==> src/rtl/prog_loader_if.sv <==
// Host byte stream into the program loader: valid/ready handshake carrying one byte per transfer.
interface prog_loader_if;
  logic [7:0] data;
  logic       valid;
  logic       ready;

  modport master (output data, output valid, input ready);
  modport slave  (input data, input valid, output ready);
endinterface

==> src/rtl/prog_loader.sv <==
// Instruction memory writer: unpacks a COUNT/(HI,LO)*N/CHK byte stream into 9-bit
// instructions, verifies the XOR checksum and gates the core reset accordingly.
module prog_loader #(
  parameter int unsigned ADDR_W  = 8,
  parameter int unsigned INSTR_W = 9,
  parameter int unsigned TIMEOUT = 1024
) (
  input  logic               clk,
  input  logic               reset,
  input  logic               load_req,
  prog_loader_if.slave       rx,
  output logic               im_we,
  output logic [ADDR_W-1:0]  im_addr,
  output logic [INSTR_W-1:0] im_wdata,
  output logic               core_reset,
  input  logic               core_done,
  output logic               busy,
  output logic               loaded,
  output logic               halted,
  output logic               error,
  output logic [1:0]         err_code,
  output logic [ADDR_W:0]    instr_count
);

  localparam int unsigned TimerW = $clog2(TIMEOUT + 1);

  localparam logic [2:0] StIdle  = 3'd0;
  localparam logic [2:0] StCount = 3'd1;
  localparam logic [2:0] StHi    = 3'd2;
  localparam logic [2:0] StLo    = 3'd3;
  localparam logic [2:0] StCheck = 3'd4;
  localparam logic [2:0] StRun   = 3'd5;
  localparam logic [2:0] StHalt  = 3'd6;
  localparam logic [2:0] StErr   = 3'd7;

  logic [2:0]         state_q, state_d;
  logic [ADDR_W-1:0]  index_q, index_d;
  logic [7:0]         csum_q, csum_d;
  logic [TimerW-1:0]  timer_q, timer_d;
  logic               bit8_q, bit8_d;
  logic [1:0]         err_code_q, err_code_d;
  logic [ADDR_W:0]    count_q, count_d;
  logic               im_we_q, im_we_d;
  logic [ADDR_W-1:0]  im_addr_q, im_addr_d;
  logic [INSTR_W-1:0] im_wdata_q, im_wdata_d;
  logic               accept;
  logic               last_instr;

  // Pure state decodes: no combinational path from rx.valid into rx.ready.
  always_comb begin
    busy       = (state_q == StCount) || (state_q == StHi) ||
                 (state_q == StLo) || (state_q == StCheck);
    loaded     = (state_q == StRun) || (state_q == StHalt);
    halted     = (state_q == StHalt);
    error      = (state_q == StErr);
    core_reset = !loaded;
  end

  assign rx.ready    = busy;
  assign accept      = rx.valid && busy;
  assign last_instr  = ({1'b0, index_q} == (count_q - (ADDR_W+1)'(1)));
  assign im_we       = im_we_q;
  assign im_addr     = im_addr_q;
  assign im_wdata    = im_wdata_q;
  assign err_code    = err_code_q;
  assign instr_count = count_q;

  always_comb begin
    state_d    = state_q;
    index_d    = index_q;
    csum_d     = csum_q;
    timer_d    = timer_q;
    bit8_d     = bit8_q;
    err_code_d = err_code_q;
    count_d    = count_q;
    im_we_d    = 1'b0;
    im_addr_d  = im_addr_q;
    im_wdata_d = im_wdata_q;

    case (state_q)
      StIdle, StRun, StHalt, StErr: begin
        if (load_req) begin
          state_d    = StCount;
          err_code_d = 2'd0;
          timer_d    = '0;
        end else if ((state_q == StRun) && core_done) begin
          state_d = StHalt;
        end
      end
      StCount: begin
        if (accept) begin
          // A zero count byte encodes a full 256-entry image.
          count_d = (rx.data == 8'd0) ? (ADDR_W+1)'(256) : (ADDR_W+1)'(rx.data);
          index_d = '0;
          csum_d  = rx.data;
          state_d = StHi;
        end
      end
      StHi: begin
        if (accept) begin
          if (|rx.data[7:1]) begin
            state_d    = StErr;
            err_code_d = 2'd1;
          end else begin
            bit8_d  = rx.data[0];
            csum_d  = csum_q ^ rx.data;
            state_d = StLo;
          end
        end
      end
      StLo: begin
        if (accept) begin
          csum_d     = csum_q ^ rx.data;
          im_we_d    = 1'b1;
          im_addr_d  = index_q;
          im_wdata_d = INSTR_W'({bit8_q, rx.data});
          if (last_instr) begin
            state_d = StCheck;
          end else begin
            index_d = index_q + ADDR_W'(1);
            state_d = StHi;
          end
        end
      end
      StCheck: begin
        if (accept) begin
          if (rx.data == csum_q) begin
            state_d = StRun;
          end else begin
            state_d    = StErr;
            err_code_d = 2'd3;
          end
        end
      end
      default: state_d = StIdle;
    endcase

    // Idle-gap watchdog; an accepted byte always restarts it.
    if (busy) begin
      if (accept) begin
        timer_d = '0;
      end else if (timer_q == TimerW'(TIMEOUT - 1)) begin
        state_d    = StErr;
        err_code_d = 2'd2;
      end else begin
        timer_d = timer_q + TimerW'(1);
      end
    end
  end

  always_ff @(posedge clk or negedge reset) begin
    if (!reset) begin
      state_q    <= StIdle;
      index_q    <= '0;
      csum_q     <= '0;
      timer_q    <= '0;
      bit8_q     <= 1'b0;
      err_code_q <= 2'd0;
      count_q    <= '0;
      im_we_q    <= 1'b0;
      im_addr_q  <= '0;
      im_wdata_q <= '0;
    end else begin
      state_q    <= state_d;
      index_q    <= index_d;
      csum_q     <= csum_d;
      timer_q    <= timer_d;
      bit8_q     <= bit8_d;
      err_code_q <= err_code_d;
      count_q    <= count_d;
      im_we_q    <= im_we_d;
      im_addr_q  <= im_addr_d;
      im_wdata_q <= im_wdata_d;
    end
  end

endmodule
==> src/flat_wrapper.sv <==
// flat-port wrapper written by rule: the top's interface ports become plain ports
module prog_loader_flat 
#(
  parameter int unsigned ADDR_W  = 8,
  parameter int unsigned INSTR_W = 9,
  parameter int unsigned TIMEOUT = 1024
)
  (clk, reset, load_req, im_we, im_addr, im_wdata, core_reset, core_done, busy, loaded, halted, error, err_code, instr_count, rx_data, rx_valid, rx_ready);
  prog_loader_if rx_i ();
  input  logic clk;
  input  logic reset;
  input  logic load_req;
  output logic im_we;
  output logic [ADDR_W-1:0] im_addr;
  output logic [INSTR_W-1:0] im_wdata;
  output logic core_reset;
  input  logic core_done;
  output logic busy;
  output logic loaded;
  output logic halted;
  output logic error;
  output logic [1:0] err_code;
  output logic [ADDR_W:0] instr_count;
  input wire logic [$bits(rx_i.data)-1:0] rx_data;
  input wire logic [$bits(rx_i.valid)-1:0] rx_valid;
  output wire logic [$bits(rx_i.ready)-1:0] rx_ready;
  assign rx_i.data = rx_data;
  assign rx_i.valid = rx_valid;
  assign rx_ready = rx_i.ready;
  prog_loader #(.ADDR_W(ADDR_W), .INSTR_W(INSTR_W), .TIMEOUT(TIMEOUT)) u_core (.clk(clk), .reset(reset), .load_req(load_req), .rx(rx_i), .im_we(im_we), .im_addr(im_addr), .im_wdata(im_wdata), .core_reset(core_reset), .core_done(core_done), .busy(busy), .loaded(loaded), .halted(halted), .error(error), .err_code(err_code), .instr_count(instr_count));
endmodule
==> config.mk <==
export PLATFORM = ihp-sg13g2
export DESIGN_NAME = prog_loader_flat
export DESIGN_NICKNAME = d
export VERILOG_FILES = /design/src/rtl/prog_loader_if.sv /design/src/rtl/prog_loader.sv /design/src/flat_wrapper.sv
export SDC_FILE = /design/constraint.sdc
export NUM_CORES = 1
export LEC_CHECK = 0
export BUFFER_PORTS_ARGS = -buffer_cell sg13g2_buf_2
export CAP_MARGIN = 30
export CORE_ASPECT_RATIO = 0.8
export CORE_MARGIN = 24
export CORE_UTILIZATION = 47
export CTS_CLUSTER_DIAMETER = 200
export DETAILED_ROUTE_END_ITERATION = 10
export PLACE_DENSITY = 0.67
export REMOVE_ABC_BUFFERS = 1
export SETUP_SLACK_MARGIN = 0.05
export SYNTH_ARGS = -nofsm -noshare
export SYNTH_HDL_FRONTEND = slang
export SYNTH_SLANG_ARGS = --single-unit
==> constraint.sdc <==
create_clock -name clk -period 2.8 [get_ports clk]
set_input_delay 0.56 -clock clk [delete_from_list [all_inputs] [get_ports clk]]
set_output_delay 0.56 -clock clk [all_outputs]
set_load 0.01 [all_outputs]
## Yosys cells after proc, flatten, opt, wreduce, memory -nomap -nowiden

Cells that the tools add are included.

| word-level totals | value |
|---|---|
| register bits after elaboration | 60 |
| input port bits | 13 |
| output and inout port bits | 35 |
| logic and storage cells | 87 |

| cells by class | value |
|---|---|
| $add $sub $neg | 3 |
| eq/ne operators | 15 |
| muxes and demuxes | 39 |
| bitwise logic cells | 2 |
| reductions and logical operators | 18 |

Operators with widths:

| kind | count |
|---|---|
| 8-bit 2-to-1 mux | 7 |
| 11-bit 2-to-1 mux | 5 |
| 3-bit 2-to-1 mux | 11 |
| 8-bit case mux with 3 select lines | 1 |
| 2-bit 2-to-1 mux | 9 |
| 8-bit case mux with 2 select lines | 1 |
| 3-bit case mux with 5 select lines | 1 |
| 3-bit == test (second input constant) | 4 |
| 11-bit by 1-bit adder with 11-bit output (second input constant) | 1 |
| 11-bit by 10-bit == test with 1-bit output (second input constant) | 1 |
| 8-bit by 9-bit == test with 1-bit output | 1 |
| 9-bit 2-to-1 mux | 1 |
| 9-bit by 1-bit subtractor with 9-bit output (second input constant) | 1 |
| 8-bit by 1-bit adder with 8-bit output (second input constant) | 1 |
| 8-bit == test | 1 |
| 8-bit logical NOT | 1 |
| 8-bit bitwise XOR | 1 |
| 7-bit OR reduction | 1 |
| 3-bit by 2-bit == test with 1-bit output (second input constant) | 2 |
| 2-bit by 1-bit != test with 1-bit output (second input constant) | 3 |
| 2-bit case mux with 3 select lines | 1 |
| 5-bit AND reduction | 1 |
| 1-bit logical OR | 4 |
| 2-bit != test (second input constant) | 2 |
| 12 further kinds | 15 |

## Longest topological paths before layout

Gate-level depths: netlist of run 1.

| depth | value |
|---|---|
| word-level depth | 10 |
| mapped depth | 9 |
| mapped depth without buffers | 7 |

## Least setup slack after synthesis of run 1

OpenSTA, ideal clock, no wires.

| timing | value |
|---|---|
| kind | input port to flip-flop |
| from | input port rx_valid |
| to | register u_core.count_q[1] (netlist: u_core.instr_count[1]) |
| library setup time | 0.123 ns |
| data arrival time | 1.589 ns |
| data required time | 2.677 ns |
| path slack | 1.089 ns |
| cell stages on the path | 7 |
| path buffers | 3 |
| cells stage by stage | buf_2 -> nor2b_1 -> nand2_1 -> or2_1 -> buf_1 -> buf_1 -> mux2_2 |

| on the way | value |
|---|---|
| word-level cells in the longest chain between the ends | 2 |

Ends and longest elaborated chain:

| element | RTL line | RTL |
|---|---|---|
| start, declared | flat_wrapper.sv:25 | `input wire logic [$bits(rx_i.valid)-1:0] rx_valid;` |
| 1-bit logical AND | prog_loader.sv:60 | `assign accept = rx.valid && busy;` |
| 2-bit AND reduction (no line) | n/a |  |
| end signal, assigned | prog_loader.sv:170 | `count_q <= count_d;` |
| end, declared | prog_loader.sv:42 | `logic [ADDR_W:0] count_q, count_d;` |

No other way between the ends.
A chain may end at the register's enable or synchronous reset.

## Worst setup path after layout of run 1

| timing | value |
|---|---|
| from | register u_core.state_q[1] |
| to | output port rx_ready |

| on the way | value |
|---|---|
| word-level cells in the longest chain between the ends | 4 |
| elaborated cells on any way between the ends | 7 |
| those cells by class | 4 x eq/ne; 3 x reduce/logical |

Ends and longest elaborated chain:

| element | RTL line | RTL |
|---|---|---|
| start, declared | prog_loader.sv:36 | `logic [2:0] state_q, state_d;` |
| start signal, assigned | prog_loader.sv:153 | `state_q <= StIdle;` |
| start signal, assigned | prog_loader.sv:164 | `state_q <= state_d;` |
| 3-bit by 1-bit == test with 1-bit output or 3-bit by 2-bit == test with 1-bit output (tied branches) | prog_loader.sv:51 | `busy = (state_q == StCount) \|\| (state_q == StHi) \|\|` |
| 1-bit logical OR (2 in a row) | prog_loader.sv:51 |  |
| 1-bit logical OR * | prog_loader.sv:52 | `(state_q == StLo) \|\| (state_q == StCheck);` |
| end, declared | flat_wrapper.sv:26 | `output wire logic [$bits(rx_i.ready)-1:0] rx_ready;` |

Every way passes the cells marked *; elsewhere a longest branch is shown, timed or not.

==> results of run 1 <==
how the worst min path moves through the flow:
stage                                       start                       endpoint  slack (ns)
floorplan            u_core.timer_q[10]$_DFF_PN0_   u_core.timer_q[10]$_DFF_PN0_        0.25
global placement     u_core.timer_q[10]$_DFF_PN0_   u_core.timer_q[10]$_DFF_PN0_        0.27
detailed placement   u_core.timer_q[10]$_DFF_PN0_   u_core.timer_q[10]$_DFF_PN0_        0.28
CTS                  u_core.timer_q[10]$_DFF_PN0_   u_core.timer_q[10]$_DFF_PN0_        0.29
global route        u_core.im_addr[3]$_DFFE_PN0P_  u_core.im_addr[3]$_DFFE_PN0P_        0.30
finish              u_core.im_addr[3]$_DFFE_PN0P_  u_core.im_addr[3]$_DFFE_PN0P_        0.28
flip-flops by register name (all words and copies together), names as in the netlist:
name                cells
u_core.index_q          8
u_core.timer_q         11
u_core.instr_count      9
u_core.im_wdata         9
u_core.state_q          3
u_core.err_code         2
u_core.bit8_q           1
u_core.im_addr          8
u_core.im_we            1
u_core.csum_q           8
kinds of logic (layout without fill, tap and decap cells):
group,after synthesis,count (layout),synth area share (%)
xor gates and xnor gates,15,15,3.660
and+or+nand+nor,130,130,20.22
DFF,60,60,49.41
AOI/OAI and AO/OA,83,83,13.90
muxes,26,26,7.960
buffers and inverters,44,121,4.849
where the power goes:
part	internal, mW	switching [mW]
clock network	0.433	0.239
registers	1.57	0.198
logic	0.490	0.529
cells in the mapped netlist, drive strengths merged:
| library cell | instances | area [sq um] |
|---|---|---|
| dfrbpq | 60 | 2939 |
| or4 | 7 | 103.4 |
| nand3 | 13 | 117.9 |
| nor2 | 16 | 116.1 |
| o21ai | 34 | 308.4 |
| a22oi | 4 | 43.39 |
| nand2b | 15 | 136.1 |
| nor2b | 5 | 45.36 |
| and3 | 1 | 12.70 |
| mux2 | 26 | 473.6 |
| a21oi | 31 | 281.2 |
| nand2 | 27 | 196.0 |
| a21o | 5 | 63.50 |
| nor3 | 7 | 70.76 |
| nor4 | 8 | 97.98 |
| buf | 16 | 136.1 |
| a221oi | 9 | 130.6 |
| xor2 | 9 | 130.6 |
| inv | 28 | 152.4 |
| and2 | 17 | 154.2 |
| or2 | 5 | 45.36 |
| nand3b | 2 | 25.40 |
| xnor2 | 6 | 87.09 |
| nand4 | 5 | 54.43 |
| or3 | 2 | 27.22 |
worst reg2reg max path: stages, from the launching register on:
cell,delay [ns]
dfrbpq_1,0.25
nand3_1,0.17
nor3_1,0.30
nand4_1,0.42
nand2b_1,0.20
buf_1,0.17
o21ai_1,0.07
a22oi_1,0.09
inv_1,0.05
cell type report:
class,count,area [sq um],area share [%]
inverters,28,152.4,2.230
flip-flops and latches,60,2939,43.01
clock inverters,4,21.77,0.3186
repair buffers,72,607.8,8.893
clock buffers,17,391.9,5.734
multi-input cells,254,2722,39.82
through the flow:
stage	instances	setup WS (ns)	utilization (%)	hold WS, ns
finish	435	0.9573	57.51	0.2822
global route	435	0.7679	57.51	0.2995
CTS	435	0.9392	57.51	0.2852
detailed placement	414	0.8590	54.03	0.2760
global placement	414	0.9134	54.03	0.2677
floorplan	342	0.6903	-	0.2533
per-layer routing:
layer	track usage [%]	wire, um
Metal5	0	0
Metal2	15.35	5862
Metal3	9.742	5110
Metal4	0	301
==> flow_summary.json, run 1 <==
{
  "r2r_cells": 8,
  "die-area_sq_um": 25830,
  "final_common_cell": "dfrbpq_1",
  "coreArea_sq_um": 11880,
  "grt_start_max_net_pins": 17,
  "hp-class": "reg -> reg",
  "ir_drop_mv": 5.398,
  "critPathKind": "reg -> out",
  "avgSynthCellArea_sq_um": 16.62,
  "initialDrtViolationCount": 182,
  "synth_warnings": 1,
  "crit_start": "u_core.state_q[1]$_DFF_PN0_",
  "status": "complete, but fails checks",
  "worstSetupPathDepth": 4,
  "setup_viol": 0,
  "vias_per_cell": 6.283,
  "cpPeakStageDelay_ns": 0.27,
  "grt_overflow": 0,
  "cts_buffers": 17,
  "cp_max_fo": 7,
  "syn2layout_area_growth_pct": 14.88,
  "cts_max_level": 4,
  "fillers": 642,
  "port_buffers": 47,
  "vias": 2733,
  "drt_wl_total_mm": 11.28,
  "slew_headroom_pct": 84.51,
  "avgRoutedWirePerCell_um": 25.92,
  "place.gp.congestion": 0.4816,
  "violations": "max-fanout violations",
  "antenna_found_initial": 0,
  "diodes": 0,
  "tightestPinTransition_ns": 0.3885,
  "drv_fanout": 1,
  "path_delay_family": "buffers and inverters",
  "start_util_pct": 50.06,
  "holdPathStages": 2,
  "ctsHoldBuffers": 0,
  "ioPinCount": 48,
  "power_density_nw_per_um2": 505.8,
  "die_w_um": 173.8,
  "yosysSeqAreaShare_pct": 49.41,
  "worstSetupEndpointType": "primary output",
  "power.leakage_nw": 355.3,
  "drive_gt1_share_pct": 15.86,
  "cp-start-kind": "flip-flop",
  "grt_pass1_vias": 2828,
  "clkLatencyLatePin_ns": 0.32,
  "ant_nets": 0,
  "ys_types": 32,
  "syn_inst": 358,
  "cts_sinks": 60,
  "postCtsSetupBuffers": 0,
  "ys_ff_latch": 60,
  "path_cells": "nor2_1 > xnor2_1 > buf_1 > buf_2",
  "rrSetupSlack_ns": 0.96,
  "cp_num_buf_inv": 2,
  "finalSetupTns_ns": 0,
  "syn_area_sq_um": 5949,
  "crit_arrival_ns": 1.28,
  "dr.pass1.iters": 4,
  "reg2reg_from": "u_core.timer_q[0]$_DFF_PN0_",
  "rows": 25,
  "finalMaxSlewViolations": 0,
  "cp-endpoint": "rx_ready",
  "root_buffer": "buf_4",
  "final.min_clock_period_ns": 1.843,
  "fin_area_sq_um": 6835,
  "timing.rr.end": "u_core.timer_q[3]$_DFF_PN0_",
  "power_mw": 3.457,
  "finalNetCount": 446,
  "fmax_ghz": 0.5427,
  "required_ns": 2.24,
  "post-route-drc-count": 0,
  "finClkSkew_ns": 0.003858,
  "grt_pass1_wl_mm": 18.24,
  "final_cell_mix": "dfrbpq_1, buf_2, o21ai_1, inv_1, a21oi_1",
  "cts_buffer_depth": 2,
  "fin_crit_sh_pct": 65.81,
  "tritoncts": "built",
  "place_hpwl_mm": 8.701,
  "clk_pin_slew_ns": 0.03,
  "final_hold_viol_count": 0,
  "cpMaxStageDelayCell": "xnor2_1",
  "taps": 0,
  "chipHeight_um": 148.6,
  "cts_resized": 0,
  "grtUsageTotal_pct": 6.099,
  "place_area_sq_um": 6421,
  "maxCapViolCount": 0,
  "grt_setup_unrepaired": "false"
}
(Power assumes the default switching activity.)
==> run 2: changes to the inputs <==
clock period = 1.85 ns   (was 2.8 ns; I/O delays follow)
==> flow_summary.json, run 2 (synthesis results as in run 1) <==
{
  "start_util_pct": 50.06,
  "cpMaxStageDelayCell": "o21ai_1",
  "grt_setup_unrepaired": "false",
  "cpPeakStageDelay_ns": 0.26,
  "drv_fanout": 1,
  "path_delay_family": "simple AND/OR/NAND/NOR gates",
  "slew_headroom_pct": 87.16,
  "required_ns": 2.05,
  "finalMaxSlewViolations": 0,
  "initialDrtViolationCount": 164,
  "switchingPower_mw": 1.460,
  "post-route-drc-count": 0,
  "hp-class": "in -> async",
  "multi_input_area_sq_um": 2722,
  "cts_max_level": 4,
  "cp-start-kind": "flip-flop",
  "clk_pin_slew_ns": 0.03,
  "cts_buffers": 17,
  "grt_pass1_wl_mm": 18.13,
  "comb_power_share_pct": 29.3,
  "final_common_cell": "dfrbpq_1",
  "postCtsSetupBuffers": 0,
  "ff_latch_area_sq_um": 2939,
  "grt_start_max_net_pins": 17,
  "place_ws_ns": 0.1967,
  "finalNetCount": 456,
  "die_w_um": 173.8,
  "dr.pass1.iters": 4,
  "drive_gt1_share_pct": 15.73,
  "fmax_ghz": 0.6279,
  "die-area_sq_um": 25830,
  "stdcell_count": 445,
  "largest_reg_flops": 11,
  "clockPowerShare_pct": 19.7,
  "cts_sinks": 60,
  "power.leakage_nw": 347.3,
  "setup_viol": 0,
  "top_register": "u_core.timer_q",
  "cpMostUsedCell": "or4_1",
  "chipHeight_um": 148.6,
  "critPathKind": "reg -> reg",
  "avgRoutedWirePerCell_um": 25.08,
  "coreArea_sq_um": 11880,
  "maxCapViolCount": 0,
  "antenna_found_initial": 0,
  "grtUsageTotal_pct": 6.039,
  "final.min_clock_period_ns": 1.592,
  "drt_wl_total_mm": 11.16,
  "vias": 2727,
  "final_hold_viol_count": 0,
  "grt_overflow": 0,
  "ctsHoldBuffers": 0,
  "ant_nets": 0,
  "crit_arrival_ns": 1.79,
  "ioPinCount": 48,
  "status": "complete, but fails checks",
  "fin_crit_sh_pct": 86.08,
  "path_cells": "or4_1 > nor4_2 > a22oi_1 > or4_1 > o21ai_1 > or4_1 > nand4_1",
  "cts_resized": 0,
  "taps": 0,
  "root_buffer": "buf_4",
  "diodes": 0,
  "place_hpwl_mm": 8.712,
  "vias_per_cell": 6.128,
  "pwr-share-seq_pct": 51.0,
  "cts_buffer_depth": 2,
  "fillers": 652,
  "tightestPinTransition_ns": 0.3219,
  "finClkSkew_ns": 0.004054,
  "power_mw": 5.243,
  "ir_drop_mv": 10.66,
  "dpl.cell_count": 424,
  "tritoncts": "built",
  "worstSetupEndpointType": "flip-flop",
  "cp_max_fo": 8,
  "swShare_pct": 27.85,
  "fin_ws_ns": 0.2575,
  "place.gp.congestion": 0.4823,
  "syn2layout_area_growth_pct": 16.13,
  "cp_num_buf_inv": 0,
  "grt_pass1_vias": 2858,
  "power_density_nw_per_um2": 758.8,
  "port_buffers": 47,
  "violations": "max-fanout violations",
  "p_int_mw": 3.782,
  "final_cell_mix": "dfrbpq_1, buf_2, o21ai_1, buf_1, inv_1",
  "clkLatencyLatePin_ns": 0.33,
  "rows": 25
}
## run 2: cell count changes in the layout (fill, tap and decap cells not counted), sizes merged
cell | previous run | this run
buf | 89 | 99
## run 2: power by group through the flow
stage	clock [mW]	combinational, mW	sequential [mW]
after global placement	0	1.53	2.69
after CTS	1.06	1.56	2.68
after detailed placement	0	1.56	2.70
after global routing	1.11	1.72	2.74
after floorplan	0	0.939	2.69
final	1.03	1.54	2.68
## run 2: metal layers
| layer | GRT usage (%) | share of wire (%) | vias up | wire length (um) |
|---|---|---|---|---|
| Metal1 | - | - | 1471 | - |
| Metal2 | 14.79 | 53 | 1226 | 5906 |
| Metal3 | 9.954 | 45 | 28 | 5072 |
| Metal4 | 0 | 1.4 | 2 | 151 |
| Metal5 | 0 | 0.28 | - | 31 |
## run 2: worst paths after layout
| check | from | to | slack (ns) | cells past startpoint |
|---|---|---|---|---|
| max reg2reg | u_core.instr_count[2]$_DFFE_PN0P_ | u_core.index_q[7]$_DFFE_PN0P_ | 0.26 | 7 |
| max in group asynchronous | reset | u_core.csum_q[3]$_DFFE_PN0P_ | 1.06 | 3 |
| min in group clk | rx_data[2] | u_core.csum_q[2]$_DFFE_PN0P_ | 0.25 | 3 |
| min | reset | u_core.im_wdata[8]$_DFFE_PN0P_ | 0.23 | 1 |
| max | u_core.instr_count[2]$_DFFE_PN0P_ | u_core.index_q[7]$_DFFE_PN0P_ | 0.26 | 7 |
| min reg2reg | u_core.im_addr[3]$_DFFE_PN0P_ | u_core.im_addr[3]$_DFFE_PN0P_ | 0.28 | 2 |
## run 2: layout make-up
cell class                 instances  share of cell area [%]
sequential                        60                   42.54
multi-input combinational        254                   39.39
timing repair buffer              82                   9.874
clock buffer                      17                   5.672
inverter                          28                   2.206
clock inverter                     4                  0.3151
## run 2: stage by stage
step                TNS [ns]  utilization [%]  hold WS, ns  instance area (sq um)
floorplan            -0.1195                -       0.2533                   5813
global placement           0            54.66       0.2672                   6496
detailed placement         0            54.66       0.2764                   6496
CTS                        0            58.14       0.2098                   6909
global route               0            58.14       0.1950                   6909
finish                     0            58.14       0.2257                   6909
==> run 3: changes to the inputs <==
SETUP_SLACK_MARGIN = 0.3   (was 0.05)
==> flow_summary.json, run 3 (synthesis results as in run 1) <==
{
  "comb_power_share_pct": 30.2,
  "grt_overflow": 0,
  "fin_crit_sh_pct": 78.29,
  "ioPinCount": 48,
  "cts_buffers": 17,
  "wl_metal2_mm": 6.081,
  "rrSetupSlack_ns": 0.41,
  "grt_setup_unrepaired": "true",
  "status": "complete, but fails checks",
  "rows": 25,
  "place_hpwl_mm": 8.712,
  "dr.pass1.iters": 4,
  "top_register": "u_core.timer_q",
  "die-area_sq_um": 25830,
  "cp_max_fo": 7,
  "setup_viol": 0,
  "whs_ns": 0.2257,
  "drt_wl_total_mm": 11.45,
  "power_density_nw_per_um2": 755.9,
  "hp-class": "in -> async",
  "syn2layout_area_growth_pct": 18.24,
  "p_int_mw": 3.831,
  "final_util_pct": 59.19,
  "clk_pin_slew_ns": 0.03,
  "timing.rr.end": "u_core.index_q[4]$_DFFE_PN0P_",
  "final.min_clock_period_ns": 1.448,
  "start_util_pct": 50.06,
  "crit_arrival_ns": 1.08,
  "grt_pass1_wl_mm": 18.20,
  "clockPowerShare_pct": 19.4,
  "fmax_ghz": 0.6904,
  "avgRoutedWirePerCell_um": 25.00,
  "critPathKind": "reg -> out",
  "cts_sinks": 60,
  "finalNetCount": 469,
  "path_cells": "nor2_1 > xnor2_1 > buf_1 > buf_2",
  "coreArea_sq_um": 11880,
  "path_delay_family": "flip-flops",
  "cpPeakStageDelay_ns": 0.24,
  "finClkSkew_ns": 0.004084,
  "stdcell_count": 458,
  "vias": 2789,
  "final_hold_viol_count": 0,
  "r2r_cells": 8,
  "final_common_cell": "dfrbpq_1",
  "swShare_pct": 27.96,
  "drive_gt1_share_pct": 17.25,
  "pwr-share-seq_pct": 50.4,
  "required_ns": 1.48,
  "grtUsageTotal_pct": 6.058,
  "ant_nets": 0,
  "use_metal3_pct": 9.954,
  "maxCapViolCount": 0,
  "grt_pass1_vias": 2867,
  "chipHeight_um": 148.6,
  "slew_headroom_pct": 88.15,
  "cp_num_buf_inv": 2,
  "reg2reg_from": "u_core.instr_count[2]$_DFFE_PN0P_",
  "taps": 0,
  "finalSetupTns_ns": 0,
  "metal3WireLength_mm": 5.185,
  "initialDrtViolationCount": 186,
  "power_mw": 5.317,
  "die_w_um": 173.8,
  "cts_max_level": 4,
  "finalMaxSlewViolations": 0,
  "tightestPinTransition_ns": 0.2970,
  "grt_busiest_layer": "Metal2",
  "cts_buffer_depth": 2,
  "violations": "max-fanout violations",
  "dr_wl_metal4_um": 183,
  "place.gp.congestion": 0.4823,
  "antenna_found_initial": 0,
  "grt_start_max_net_pins": 17,
  "worstSetupEndpointType": "primary output",
  "largest_reg_flops": 11,
  "dpl.cell_count": 424,
  "vias_per_cell": 6.090,
  "cp-start-kind": "flip-flop",
  "drv_fanout": 1,
  "tritoncts": "built",
  "port_buffers": 47,
  "clkLatencyLatePin_ns": 0.33,
  "diodes": 0,
  "ctsHoldBuffers": 0,
  "grt_use_metal2_pct": 14.87,
  "power.leakage_nw": 339.9,
  "ir_drop_mv": 10.67,
  "cpMaxStageDelayCell": "dfrbpq_1",
  "grt_use_metal4_pct": 0,
  "switchingPower_mw": 1.487,
  "post-route-drc-count": 0,
  "root_buffer": "buf_4",
  "final_cell_mix": "dfrbpq_1, buf_2, buf_1, o21ai_1, inv_1"
}
run 3: cell types whose count changed in the layout (fill, tap and decap cells not counted), moves of 2 or more:
cell / delta
buf_1: +9
buf_2: +4
dfrbpq_1: -2
dfrbpq_2: +2
run 3: area by class of cell:
type,count,area (sq um)
clock buffer,17,391.9
clock inverter,4,21.77
fill,650,4850
inverter,28,152.4
multi-input combinational,254,2742
sequential,60,2943
timing repair buffer,95,783.8
run 3: what timing repair did:
action | in CTS | in global routing
pin swaps | 1 | 8
setup buffers | 3 | 10
gates resized for setup | 0 | 8
setup endpoints to repair | 2 | 21
gates cloned | 0 | 0
run 3: power groups by stage:
stage / logic [mW] / clock network (mW) / registers [mW]
after floorplan: 0.939 / 0 / 2.69
after global placement: 1.53 / 0 / 2.69
after detailed placement: 1.56 / 0 / 2.70
after CTS: 1.56 / 1.06 / 2.68
after global routing: 1.79 / 1.11 / 2.75
final: 1.61 / 1.03 / 2.68
run 3: worst max path at each step:
stage / start / to / slack, ns / cells past startpoint
6_report: u_core.state_q[1]$_DFF_PN0_ / rx_ready / 0.40 / 4
5_1_grt: u_core.instr_count[2]$_DFFE_PN0P_ / u_core.index_q[7]$_DFFE_PN0P_ / 0.28 / 8
2_1_floorplan: rx_valid / u_core.index_q[6]$_DFFE_PN0P_ / -0.07 / 6
3_5_place_dp: rx_data[3] / u_core.csum_q[1]$_DFFE_PN0P_ / 0.20 / 7
3_3_place_gp: rx_data[3] / u_core.csum_q[4]$_DFFE_PN0P_ / 0.29 / 7
4_1_cts: u_core.instr_count[2]$_DFFE_PN0P_ / u_core.index_q[7]$_DFFE_PN0P_ / 0.32 / 7
run 3: through the flow:
stage                     instance area, sq um  setup WS, ns
final                                     7034        0.4017
after global routing                      7034        0.2779
after CTS                                 6931        0.3215
after detailed placement                  6496        0.1967
after global placement                    6496        0.2901
after floorplan                           5813      -0.06966
run 3: metal layers:
metal,part of all wire (%),up-vias
Metal5,0,-
Metal4,1.6,0
Metal3,45,28
Metal2,53,1266
Metal1,-,1495
